<file path="config.mk">
export PLATFORM = ihp-sg13g2
export DESIGN_NAME = ex_mem_stage
export DESIGN_NICKNAME = d
export VERILOG_FILES = /design/src/rtl/ex_mem_pkg.sv /design/src/rtl/ex_mem_entry.sv /design/src/rtl/ex_mem_stage.sv
export SDC_FILE = /design/constraint.sdc
export NUM_CORES = 1
export LEC_CHECK = 0
export ABC_AREA = 1
export BUFFER_PORTS_ARGS = -buffer_cell sg13g2_buf_1
export CAP_MARGIN = 20
export CORE_ASPECT_RATIO = 2
export CORE_MARGIN = 20
export CORE_UTILIZATION = 59
export DETAILED_ROUTE_END_ITERATION = 8
export PLACE_DENSITY_LB_ADDON = 0.25
export SLEW_MARGIN = 5
export SYNTH_ARGS = -nofsm -noshare
export SYNTH_HDL_FRONTEND = slang
export SYNTH_SLANG_ARGS = --single-unit
</file>
<file path="constraint.sdc">
create_clock -name Clk -period 4.85 [get_ports Clk]
set_clock_uncertainty 0.05 [all_clocks]
set_input_delay 0.2425 -clock Clk [delete_from_list [all_inputs] [get_ports Clk]]
set_output_delay 0.2425 -clock Clk [all_outputs]
set_load 0.05 [all_outputs]
</file>
<file path="src/rtl/ex_mem_pkg.sv">
// Shared definitions for the EX/MEM pipeline stage.
//   DATA_W / REG_ADDR_W : payload field widths
//   CTRL_*              : bit positions inside the 5-bit control bundle
//   state_t             : skid-buffer occupancy states
//   payload_t           : one captured EX instruction (without its zero flag)
package ex_mem_pkg;

  localparam int DATA_W     = 32;
  localparam int REG_ADDR_W = 5;
  localparam int CTRL_W     = 5;

  localparam int CTRL_REGWRITE = 4;
  localparam int CTRL_MEMREAD  = 3;
  localparam int CTRL_MEMWRITE = 2;
  localparam int CTRL_MEMTOREG = 1;
  localparam int CTRL_BRANCH   = 0;

  typedef enum logic [1:0] {
    EMPTY = 2'd0,
    ONE   = 2'd1,
    FULL  = 2'd2
  } state_t;

  typedef struct packed {
    logic [CTRL_W-1:0]     ctrl;
    logic [DATA_W-1:0]     alu_result;
    logic [DATA_W-1:0]     write_data;
    logic [DATA_W-1:0]     branch_target;
    logic [REG_ADDR_W-1:0] write_reg;
  } payload_t;

  function automatic logic is_zero(input logic [DATA_W-1:0] value);
    return ~|value;
  endfunction

endpackage

</file>
<file path="src/rtl/ex_mem_entry.sv">
// One payload slot of the EX/MEM skid buffer.
//   Clk, Rst : clock, async active-low reset (clears the slot to zero)
//   load     : capture payload on the rising edge
//   payload  : incoming instruction fields
//   held     : stored fields
//   zero     : ALU result of the stored payload was zero (computed at capture)
module ex_mem_entry
  import ex_mem_pkg::*;
(
  input  logic     Clk,
  input  logic     Rst,
  input  logic     load,
  input  payload_t payload,
  output payload_t held,
  output logic     zero
);

  always_ff @(posedge Clk or negedge Rst) begin
    if (!Rst) begin
      held <= '0;
      zero <= 1'b0;
    end else if (load) begin
      held <= payload;
      zero <= is_zero(payload.alu_result);
    end
  end

endmodule

</file>
<file path="src/rtl/ex_mem_stage.sv">
// EX/MEM pipeline stage: two-entry skid buffer between the ALU and the MEM
// stage, with registered zero flag, beq resolution and a retire counter.
//   Clk, Rst                      : clock, async active-low reset
//   InValid/InReady               : EX-side handshake (InReady is registered)
//   ALUResult, WriteData, WriteReg, BranchTarget, CtrlIn : instruction payload
//   Flush                         : synchronous kill of all held entries
//   OutValid/OutReady             : MEM-side handshake
//   *Out, ZeroOut, BranchTaken    : head entry view (zero while invalid)
//   RetiredCount                  : number of entries handed to MEM
//
// state | meaning
// EMPTY | no valid entry
// ONE   | head valid, skid empty
// FULL  | head and skid valid, input stalled
module ex_mem_stage
  import ex_mem_pkg::*;
(
  input  logic                  Clk,
  input  logic                  Rst,
  input  logic                  InValid,
  output logic                  InReady,
  input  logic [DATA_W-1:0]     ALUResult,
  input  logic [DATA_W-1:0]     WriteData,
  input  logic [REG_ADDR_W-1:0] WriteReg,
  input  logic [DATA_W-1:0]     BranchTarget,
  input  logic [CTRL_W-1:0]     CtrlIn,
  input  logic                  Flush,
  output logic                  OutValid,
  input  logic                  OutReady,
  output logic [DATA_W-1:0]     ALUResultOut,
  output logic [DATA_W-1:0]     WriteDataOut,
  output logic [DATA_W-1:0]     BranchTargetOut,
  output logic [REG_ADDR_W-1:0] WriteRegOut,
  output logic [CTRL_W-1:0]     CtrlOut,
  output logic                  ZeroOut,
  output logic                  BranchTaken,
  output logic [31:0]           RetiredCount
);

  state_t   state, state_next;
  logic     in_xfer, out_xfer;
  logic     head_load, skid_load;
  payload_t in_payload, head_src, head_held, skid_held;
  logic     head_zero, skid_zero;
  logic     head_zero_unused;
  logic [31:0] retired_count;

  assign in_payload = '{ctrl:          CtrlIn,
                        alu_result:    ALUResult,
                        write_data:    WriteData,
                        branch_target: BranchTarget,
                        write_reg:     WriteReg};

  // Both handshake flags come straight from the state register, so MEM
  // backpressure never reaches EX combinationally.
  assign OutValid = (state != EMPTY);
  assign InReady  = (state != FULL);
  assign in_xfer  = InValid & InReady;
  assign out_xfer = OutValid & OutReady;

  // The head refills from the skid when draining out of FULL, otherwise
  // from the input.
  assign head_src = (state == FULL) ? skid_held : in_payload;

  always_ff @(posedge Clk or negedge Rst) begin
    if (!Rst) begin
      state         <= EMPTY;
      retired_count <= '0;
    end else begin
      state <= state_next;
      if (out_xfer && !Flush) retired_count <= retired_count + 32'd1;
    end
  end

  always_comb begin
    state_next = state;
    head_load  = 1'b0;
    skid_load  = 1'b0;
    case (state)
      EMPTY: begin
        if (in_xfer) begin
          state_next = ONE;
          head_load  = 1'b1;
        end
      end
      ONE: begin
        if (in_xfer && out_xfer) begin
          head_load = 1'b1;
        end else if (in_xfer) begin
          state_next = FULL;
          skid_load  = 1'b1;
        end else if (out_xfer) begin
          state_next = EMPTY;
        end
      end
      FULL: begin
        if (out_xfer) begin
          state_next = ONE;
          head_load  = 1'b1;
        end
      end
      default: state_next = EMPTY;
    endcase
    // Flush overrides everything decided above, including the capture.
    if (Flush) begin
      state_next = EMPTY;
      head_load  = 1'b0;
      skid_load  = 1'b0;
    end
  end

  ex_mem_entry u_head (
    .Clk     (Clk),
    .Rst     (Rst),
    .load    (head_load),
    .payload (head_src),
    .held    (head_held),
    .zero    (head_zero)
  );

  ex_mem_entry u_skid (
    .Clk     (Clk),
    .Rst     (Rst),
    .load    (skid_load),
    .payload (in_payload),
    .held    (skid_held),
    .zero    (skid_zero)
  );

  // The skid's zero flag is implied again when its payload moves to the head.
  assign head_zero_unused = skid_zero;

  // Head view is masked while invalid so stale data never leaks to MEM.
  assign ALUResultOut    = OutValid ? head_held.alu_result    : '0;
  assign WriteDataOut    = OutValid ? head_held.write_data    : '0;
  assign BranchTargetOut = OutValid ? head_held.branch_target : '0;
  assign WriteRegOut     = OutValid ? head_held.write_reg     : '0;
  assign CtrlOut         = OutValid ? head_held.ctrl          : '0;
  assign ZeroOut         = OutValid & head_zero;
  assign BranchTaken     = ZeroOut & CtrlOut[CTRL_BRANCH];
  assign RetiredCount    = retired_count;

endmodule

</file>
**Word level (Yosys, flattened, before mapping)**

Index checks and enable logic that the tools add are counted.
Widths: inputs -> output; s select.

- Flip-flop bits (word level): 247
- Input bits: 111
- Output and inout port bits: 142

- $add $sub $neg: 1
- Eq/ne operators: 7
- Mux-type cells: 21
- Bitwise operators: 4
- Reduce and logical (&&, ||, !) cells: 8

Operator list:

| operator | count |
|---|---|
| $mux 106 | 1 |
| $mux 32 | 3 |
| $add 32x1->32 const B | 1 |
| $reduce_or 32->1 | 1 |
| $mux 2 | 6 |
| $mux 5 | 2 |
| $ne 3x3->1 const B | 3 |
| $mux 1 | 7 |
| $pmux 2 s3 | 1 |
| $and 1x1->1 | 4 |
| $ne 4x4->1 const B | 1 |
| $reduce_and 4->1 | 1 |
| $pmux 1 s3 | 1 |
| $eq 2x1->1 const B | 1 |
| $eq 2x2->1 const B | 1 |
| $logic_and 1x1->1 | 2 |
| $logic_not 1->1 | 2 |
| $logic_not 2->1 | 1 |
| $ne 2x2->1 const B | 1 |
| $reduce_bool 2->1 | 1 |

**Depth between registers and ports, before layout**

Gate-level depths: netlist (run 1).

- Word-level depth: 7
- Depth in mapped cells: 11

**Modules after synthesis**

A second synthesis (run 1) with hierarchy kept.

- Cell total of the unflattened synthesis: 947
- Area, all modules: 21,404.5 um2

Modules (own cells, without submodules):

| module | instances | cells each | area each (um2) |
|---|---|---|---|
| ex_mem_entry | 2 | 281 | 7,794.7 |
| ex_mem_stage | 1 | 385 | 5,815.2 |

**Worst setup path after synthesis (run 1)**

OpenSTA, ideal clock, no wires.

- Path kind: register -> register
- Start: register retired_count[0], in the netlist RetiredCount[0]
- End: register retired_count[29], in the netlist RetiredCount[29]
- Library setup time: 0.130 ns
- Arrival time: 1.848 ns
- Data required time: 4.670 ns
- Slack: 2.823 ns
- Stages on the path, launching flop included: 11
- Path through: dfrbpq_1 nand2_1 nor2_1 nand4_1 nor3_2 nand4_1 nor3_2 nand3_1 nor3_2 nand3_1 xnor2_1

- Cells in the longest elaborated chain, start to end: 1

RTL lines:

| item | line | source |
|---|---|---|
| from (decl) | ex_mem_stage.sv:46 | `logic [31:0] retired_count;` |
| from (signal assigned) | ex_mem_stage.sv:71 | `if (out_xfer && !Flush) retired_count <= retired_count + 32'd1;` |
| $add 32x1->32 | ex_mem_stage.sv:71 |  |

Every way passes these cells.
A chain may end at the register's enable or synchronous reset.

**Worst setup path in the final report (run 1)**

- Start: register state[1]
- End: output WriteDataOut[11]

- Cells in the longest elaborated chain, start to end: 2

RTL lines:

| item | line | source |
|---|---|---|
| from (decl) | ex_mem_stage.sv:40 | `state_t state, state_next;` |
| from (signal assigned) | ex_mem_stage.sv:70 | `state <= state_next;` |
| $reduce_bool 2->1 | ex_mem_stage.sv:56 | `assign OutValid = (state != EMPTY);` |
| $mux 32 | ex_mem_stage.sv:135 | `assign WriteDataOut = OutValid ? head_held.write_data : '0;` |
| to (decl) | ex_mem_stage.sv:31 | `output logic [DATA_W-1:0] WriteDataOut,` |

Every way passes these cells.

==> flow_summary.toml, run 1 <==
[cells_and_area]
drive_gt1_frac = 0.0276
fill_cells = 1572
layout.nets = 1816
antenna-diode-count = 0
area_growth_pct = 19.6
stdcell_count = 1705
fin_util = 0.720

[timing]
fmax_mhz = 414
fin_setup_tns_ps = 0
slew_viol_final = 0
worst_pin_slew_ps = 461
min_period_ps = 2420
slew_headroom = 0.816
rsz0062_at_grt = "no"
finalCritPeriodShare = 0.498
setup_viol = 0
finalHoldViolCount = 0
drv_fanout = 0
hold_slack_ps = 82.7

[flow_run]
maxCapViolations = 0

[drt]
wl_metal3_mm = 18.0
ant_nets = 0
drt-initial-drc-count = 454
first_pass_iters = 5
wl_metal2_mm = 22.5
routed_wl_mm = 41.5
dr_wl_metal4_mm = 1.02
wl_per_cell_um = 24.4
vias_per_cell = 5.72
drc = 0
num_vias = 9749

[worst_setup_path]
cp_max_fo = 8
cp-startpoint = "state[1]"
crit_path_frequent_cell = "buf_1"
cp.required_ps = 4560
ff2ff_path_depth = 10
path_cells = "nor2_2 -> buf_1 -> buf_1 -> buf_1 -> buf_1 -> buf_1 -> buf_1 -> buf_1 -> buf_1 -> nor2b_1 -> buf_1"
reg2reg_from = "state[1]"
end_kind = "output port"
cp_num_buf_inv = 9
critPathKind = "flip-flop to output port"
start_kind = "flip-flop"
r2r-end = "RetiredCount[29]"
slowest_delay_ps = 220
critPathSlowestCell = "dfrbpq_1"
worstPathArrival_ps = 2130
rrSetupSlack_ps = 2460
cp_top_family = "buffers and inverters"

[placement]
place.gp.congestion = 0.576
port_buffers = 252
hpwl_mm = 33.5
dp.cells = 1663

[global_routing]
grt.total_usage = 0.106
first_global_vias = 9740
grt-ovfl-total = 0
antenna_found_initial = 0
grt_first_pass_wirelength_mm = 65.0
grt_max_degree = 9

[floorplanning]
die_h_um = 306
die_w_um = 173
core_um2 = 34600
start_util = 0.602
num_tap_cells = 0
row_count = 69
dieArea_um2 = 52800
pin_count = 253

[worst_hold_path]
min_from = "ALUResult[18]"
hold_path_end = "u_skid.held[87]"
whs_path_depth = 3
hold_path.class = "primary input to flip-flop"

[power]
ir_worst_vdd_mv = 7.55
p_int_mw = 5.31
seq_power_share = 0.559
switchingPower_mw = 1.79
power_frac_clock = 0.234
swShare = 0.252
pwr_density_cell_nw_per_um2 = 285
p_leak_nw = 767
pwr-share-comb = 0.207

[clock_tree]
clk_latency_ps = 290
cts-root-buf = "buf_8"
cts_resized = 0
htree_levels = 3
cts_buffers = 40
cts_buffer_depth = 3
numClockSinks = 247
post-cts-setup-buffers = 0
clkTransAtPathRegs_ps = 30
postCtsHoldBufs = 0
cts_tree = "built"

[synthesis]
syn_nets = 1443
seq_area_frac_synth = 0.581
synth_seq_cells = 247
ys_types = 18
synthCells = 1332
synth-main-ff-cell = "dfrbpq_1"
yosys_warnings = 1
netlist_area_um2 = 20800
syn_avg_cell_area_um2 = 15.6

[outcome]
status = "completed"
==> cell usage after synthesis (4+ instances only) <==
cell type	count	area share
nor4_1	6	0.0031
dfrbpq_1	247	0.58
nor3_1	4	0.0017
a21oi_1	143	0.062
inv_1	145	0.038
buf_1	84	0.029
xnor2_1	13	0.0091
xor2_1	8	0.0056
o21ai_1	191	0.083
nand3_1	14	0.0061
nor2_1	150	0.052
nor3_2	5	0.0039
nor2b_1	106	0.046
nand4_1	10	0.0052
nand2_1	203	0.071
==> placed cells by master (no fill, tap or decap) <==
cell type,instances
buf_1,415
dfrbpq_1,247
nand2_1,203
o21ai_1,191
nor2_1,150
inv_1,146
a21oi_1,143
nor2b_1,106
buf_16,32
nand3_1,14
xnor2_1,13
nand4_1,10
buf_8,9
xor2_1,8
nor4_1,6
nor3_2,5
nor3_1,4
nor2_2,1
a21o_1,1
and3_1,1
==> cell type report <==
class | count | area [um2] | area share
Timing Repair Buffer | 415 | 3010 | 0.121
Sequential cell | 247 | 12100 | 0.486
Clock buffer | 41 | 1660 | 0.0669
Inverter | 145 | 789 | 0.0317
Multi-Input combinational cell | 856 | 7310 | 0.294
Clock inverter | 1 | 5.44 | 0.000219
==> tightest hold or removal path, stage by stage <==
cell and delay, ps:
buf_1 50, inv_1 40, o21ai_1 50
==> power groups by stage <==
stage / clock, mW / sequential [mW] / combinational [mW]
after global routing: 1.74 / 4.02 / 1.62
after CTS: 1.68 / 3.98 / 1.48
after global placement: 0 / 3.97 / 1.43
after floorplan: 0 / 3.94 / 1.07
after detailed placement: 0 / 3.99 / 1.47
final: 1.66 / 3.97 / 1.47
==> worst max-delay path by stage <==
stage	end	slack, ps	cells after the start
6_report	WriteDataOut[11]	2430	11
5_1_grt	WriteDataOut[11]	2250	11
4_1_cts	WriteDataOut[11]	2390	11
3_5_place_dp	RetiredCount[29]	2470	11
3_3_place_gp	RetiredCount[29]	2540	11
2_1_floorplan	RetiredCount[29]	2820	10
==> sequential cells by signal, summed over array words and instances (netlist names) <==
signal and flops:
state 2, RetiredCount 32, u_skid.held 106, u_head.zero 1, u_head.held 106
==> cell families (layout without fill, tap and decap cells) <==
family / Yosys count / in the layout / share of synthesized area
AOI/OAI and AO/OA: 335 / 335 / 0.146
and+or+nand+nor: 500 / 500 / 0.191
DFF: 247 / 247 / 0.581
buffers and inverters: 229 / 602 / 0.0672
xor gates and xnor gates: 21 / 21 / 0.0146
==> stage by stage <==
stage	area, um2	total power, mW	setup slack (ps)
2_1_floorplan	20800	5.01	2820
3_3_place_gp	23200	5.40	2540
3_5_place_dp	23200	5.46	2470
4_1_cts	24900	7.14	2390
5_1_grt	24900	7.38	2250
6_report	24900	7.10	2430
==> layer usage <==
metal,global-route usage,share of wire
Metal2,0.275,0.54
Metal3,0.159,0.43
Metal4,0.00370,0.025
Metal5,0,0
Note: power is estimated with default switching activity, not from simulation.
==> run 2, diff against run 1 <==
CORE_UTILIZATION = 50   (was 59)
clock period = 2.1 ns   (was 4.85 ns; I/O delays follow)
==> run 2 against run 1 <==
Compared with the run above:
- worst hold slack got worse by 56 ps
- global-route usage fell by 0.67 points
- final area up 8.9%
- sequential power rose by 130%
- non-clock buffer count increased by 131
- largest cell class unchanged
- highest routed layer is now Metal5
==> flow_summary.toml, run 2 (same netlist as run 1, synthesis figures left out) <==
[worst_setup_path]
critPathKind = "flip-flop to flip-flop"
cp_max_fo = 6
crit_path_frequent_cell = "nor3_2"
critPathSlowestCell = "dfrbpq_1"
slowest_delay_ps = 230
start_kind = "flip-flop"
end_kind = "flip-flop"
path_cells = "nor2_2 -> nor3_2 -> nand4_1 -> nor3_2 -> nand4_1 -> nor3_2 -> nand3_1 -> buf_1 -> nor3_2 -> nand3_1 -> nor2b_1"
worstPathArrival_ps = 2130
cp.required_ps = 2190

[cells_and_area]
layout.nets = 1947
antenna-diode-count = 0
drive_gt1_frac = 0.0458
fin_util = 0.664
final_common_cell = "buf_1"
area_growth_pct = 30.2
final_cell_mix = "buf_1 (408), dfrbpq_1 (247), nand2_1 (203)"

[drt]
num_vias = 10251
first_pass_iters = 5
dr_wl_metal4_um = 896
wl_metal2_mm = 24.7
wl_metal3_mm = 19.3
wl_per_cell_um = 24.4
drt-initial-drc-count = 514
routed_wl_mm = 44.9
drc = 0
ant_nets = 0
vias_per_cell = 5.58

[floorplanning]
die_w_um = 184
die_h_um = 329
dieArea_um2 = 60500
start_util = 0.510
core_um2 = 40800
row_count = 75
pin_count = 253
num_tap_cells = 0

[placement]
preCtsSetupSlack_ps = 14.7
hpwl_mm = 34.9
port_buffers = 252
place.gp.congestion = 0.549

[timing]
slew_viol_final = 0
slew_headroom = 0.850
drv_fanout = 0
hold_slack_ps = 26.5
fin_setup_tns_ps = 0
layout_setup_ws_ps = 62.4
setup_viol = 0
min_period_ps = 2040
fmax_mhz = 491
finalHoldViolCount = 0
finalCritPeriodShare = 0.970
worst_pin_slew_ps = 377

[global_routing]
grt-ovfl-total = 0
first_global_vias = 10442
antenna_found_initial = 0
grt.total_usage = 0.0991
grt_max_degree = 9
grt_first_pass_wirelength_mm = 70.2

[clock_tree]
htree_levels = 3
numClockSinks = 247
cts_tree = "built"
clk_latency_ps = 250
cts-root-buf = "buf_16"
cts_buffers = 40
cts_buffer_depth = 3
clkTransAtPathRegs_ps = 20

[power]
ir_worst_vdd_mv = 8.91
p_leak_nw = 1060
power_mw = 16.9
pwr_density_cell_nw_per_um2 = 625

[outcome]
status = "completed"

[flow_run]
maxCapViolations = 0

[worst_hold_path]
hold_path.class = "primary input to flip-flop"
==> run 2: power breakdown <==
group | internal [mW] | switching, mW
clock network | 2.84 | 1.39
logic | 1.21 | 2.34
registers | 8.67 | 0.495
==> run 2: layer usage <==
| layer | global-route usage | vias up | part of all wire |
|---|---|---|---|
| Metal1 | - | 5468 | - |
| Metal4 | 0.00103 | 2 | 0.020 |
| Metal3 | 0.148 | 164 | 0.43 |
| Metal5 | 0 | - | 0.00022 |
| Metal2 | 0.260 | 4617 | 0.55 |
==> run 2: cell type report <==
class                           instances  area, um2
Multi-Input combinational cell        856       7310
Sequential cell                       247      12100
Timing Repair Buffer                  546       5040
Clock inverter                          1       5.44
Fill cell                            1921      13700
Inverter                              145        789
Clock buffer                           41       1860
==> run 2: worst max-delay path, delay by kind of cell (launching register included) <==
kind / cells / cell delay [ps]
DFF: 1 / 230
and+or+nand+nor: 10 / 1510
buffers and inverters: 1 / 120
==> run 2: what timing repair did <==
item / 4_1_cts / 5_1_grt
gates cloned: 0 / 0
pin swaps: 1 / 6
endpoints found under the setup margin: 9 / 21
hold buffers: 101 / 0
setup buffers: 1 / 7
gates resized for setup: 1 / 3
hold endpoints to repair: 126 / 0
==> run 2: path summary, 6_finish.rpt <==
path	start	endpoint	slack [ps]	cells past startpoint
max in group asynchronous	Rst	u_skid.held[59]	1130	4
min in group asynchronous	Rst	u_skid.held[80]	350	2
max	state[1]	RetiredCount[24]	60	11
max reg2reg	state[1]	RetiredCount[24]	60	11
min	ALUResult[23]	u_skid.held[92]	30	3
min reg2reg	RetiredCount[31]	RetiredCount[31]	230	1
==> run 2: per-stage QoR <==
stage,std cells,area (um2)
5_1_grt,1836,27100
3_3_place_gp,1685,23500
2_1_floorplan,1332,20800
6_report,1836,27100
3_5_place_dp,1685,23500
4_1_cts,1829,27000
==> run 3, diff against run 2 <==
SYNTH_HIERARCHICAL = 1   (was unset)
==> run 3 against run 2 <==
Compared with the run above:
- synthesized cell count decreased by 31%
- first-iteration DRC count decreased by 40%
- register-to-register slack improved by 140 ps
- setup slack improved by 140 ps
- worst hold slack got worse by 4.5 ps
- critical path type unchanged
- largest cell class unchanged
- largest power group unchanged
==> flow_summary.toml, run 3 <==
[drt]
wl_metal2_mm = 21.9
vias_per_cell = 5.69
first_pass_iters = 4
drc = 0
dr_wl_metal4_um = 195
top_layer_used = "Metal4"
ant_nets = 0
wl_per_cell_um = 29.2
routed_wl_mm = 40.6
num_vias = 7912
wl_metal3_mm = 18.6
drt-initial-drc-count = 306

[flow_run]
maxCapViolations = 0

[cells_and_area]
stdcell_count = 1390
layout.nets = 1501
area_growth_pct = 26.2
drive_gt1_frac = 0.0741
fin_area_um2 = 26600
antenna-diode-count = 0
final_cell_mix = "buf_1 (369), mux2_1 (294), dfrbpq_1 (234)"
final_common_cell = "buf_1"

[timing]
fmax_mhz = 526
slew_headroom = 0.874
min_period_ps = 1900
finalCritPeriodShare = 0.904
drv_fanout = 0
rsz0062_at_grt = "yes"
finalHoldViolCount = 0
slew_viol_final = 0
setup_viol = 0
worst_pin_slew_ps = 317

[floorplanning]
row_count = 76
die_w_um = 185
pin_count = 253
start_util = 0.507
num_tap_cells = 0
core_um2 = 41600
dieArea_um2 = 61200
die_h_um = 331

[clock_tree]
numClockSinks = 247
cts-root-buf = "buf_16"
htree_levels = 3
clkTransAtPathRegs_ps = 20
cts_buffer_depth = 3
cts_buffers = 40
cts_tree = "built"
clk_latency_ps = 250

[worst_setup_path]
reg2reg_from = "RetiredCount[8]"
slowest_delay_ps = 200
worstPathArrival_ps = 1980
rrSetupSlack_ps = 200
start_kind = "flip-flop"
r2r-end = "RetiredCount[28]"
ff2ff_path_depth = 14
critPathKind = "flip-flop to flip-flop"
cp.required_ps = 2180
path_cells = "nand2_1 -> nor2_1 -> nand2_1 -> nor2_1 -> nand4_1 -> nor3_2 -> nand4_1 -> nor3_2 -> nand4_1 -> buf_2 -> nor3_2 -> buf_1 -> a21oi_1 -> nor2b_1"
end_kind = "flip-flop"
cp_max_fo = 4
critPathSlowestCell = "dfrbpq_2"

[placement]
detailed_place.area_um2 = 23200
place.gp.congestion = 0.538
hpwl_mm = 31.6
port_buffers = 252
dp.cells = 1252

[global_routing]
antenna_found_initial = 0
first_global_vias = 8831
grt-ovfl-total = 0
grt.total_usage = 0.0894
grt_max_degree = 9
grt_first_pass_wirelength_mm = 62.6

[power]
switchingPower_mw = 3.66
power_frac_clock = 0.252
ir_worst_vdd_mv = 9.31
swShare = 0.219
p_int_mw = 13.0
seq_power_share = 0.549
pwr_density_cell_nw_per_um2 = 627
pwr-share-comb = 0.199
p_leak_nw = 1170

[outcome]
status = "completed"

[worst_hold_path]
hold_path_end = "u_skid/held[2]"
hold_path.class = "primary input to flip-flop"
min_from = "WriteReg[2]"
whs_path_depth = 2

[synthesis]
syn_nets = 1026
netlist_area_um2 = 21100
yosys_warnings = 5
syn_avg_cell_area_um2 = 23.1
synthCells = 915
run 3: power groups by stage:
| stage | combinational, mW | sequential (mW) | clock [mW] |
|---|---|---|---|
| final | 3.32 | 9.17 | 4.21 |
| after global routing | 3.57 | 9.32 | 4.43 |
| after CTS | 3.35 | 9.19 | 4.26 |
| after detailed placement | 3.23 | 9.22 | 0 |
| after global placement | 3.18 | 9.19 | 0 |
| after floorplan | 2.52 | 9.08 | 0 |
run 3: stage by stage:
step	hold WS [ps]	utilization	setup slack, ps	power, mW	TNS [ps]
6_report	22.0	0.639	201	16.7	0
5_1_grt	0.0599	0.639	-50.7	17.3	-50.7
4_1_cts	4.92	0.639	102	16.8	0
3_5_place_dp	221	0.558	114	12.4	0
3_3_place_gp	223	0.558	183	12.4	0
2_1_floorplan	148	-	22.2	11.6	0
run 3: repair_timing:
| item | 4_1_cts | 5_1_grt |
|---|---|---|
| setup buffers | 0 | 4 |
| hold buffers | 92 | 0 |
| hold endpoints to repair | 92 | 0 |
| endpoints found under the setup margin | 0 | 15 |
| gates resized for setup | 0 | 3 |
run 3: worst max path at each step:
| stage | end | startpoint | depth (start not counted) |
|---|---|---|---|
| floorplan | RetiredCount[31] | RetiredCount[4] | 12 |
| global placement | RetiredCount[31] | RetiredCount[8] | 12 |
| detailed placement | RetiredCount[12] | state[1] | 14 |
| CTS | RetiredCount[12] | state[1] | 14 |
| global route | RetiredCount[28] | RetiredCount[7] | 14 |
| finish | RetiredCount[28] | RetiredCount[8] | 14 |
run 3: routing by layer:
metal | vias up | track usage
Metal5 | - | 0
Metal4 | 0 | 0.0000731
Metal3 | 50 | 0.143
Metal2 | 3609 | 0.223
Metal1 | 4253 | -
run 3: final cells by class:
type                       count  area (um2)
fill                        1898       15000
clock buffer                  41        1860
timing repair buffer         483        4440
clock inverter                 1        5.44
inverter                      44         269
multi-input combinational    574        7930
sequential                   247       12100
run 3: critical path, delay by kind of cell (launching register included):
| family | cells | cell delay (ps) |
|---|---|---|
| buf+inv | 2 | 260 |
| simple gates | 11 | 1200 |
| compound gates | 1 | 80 |
| flops | 1 | 200 |
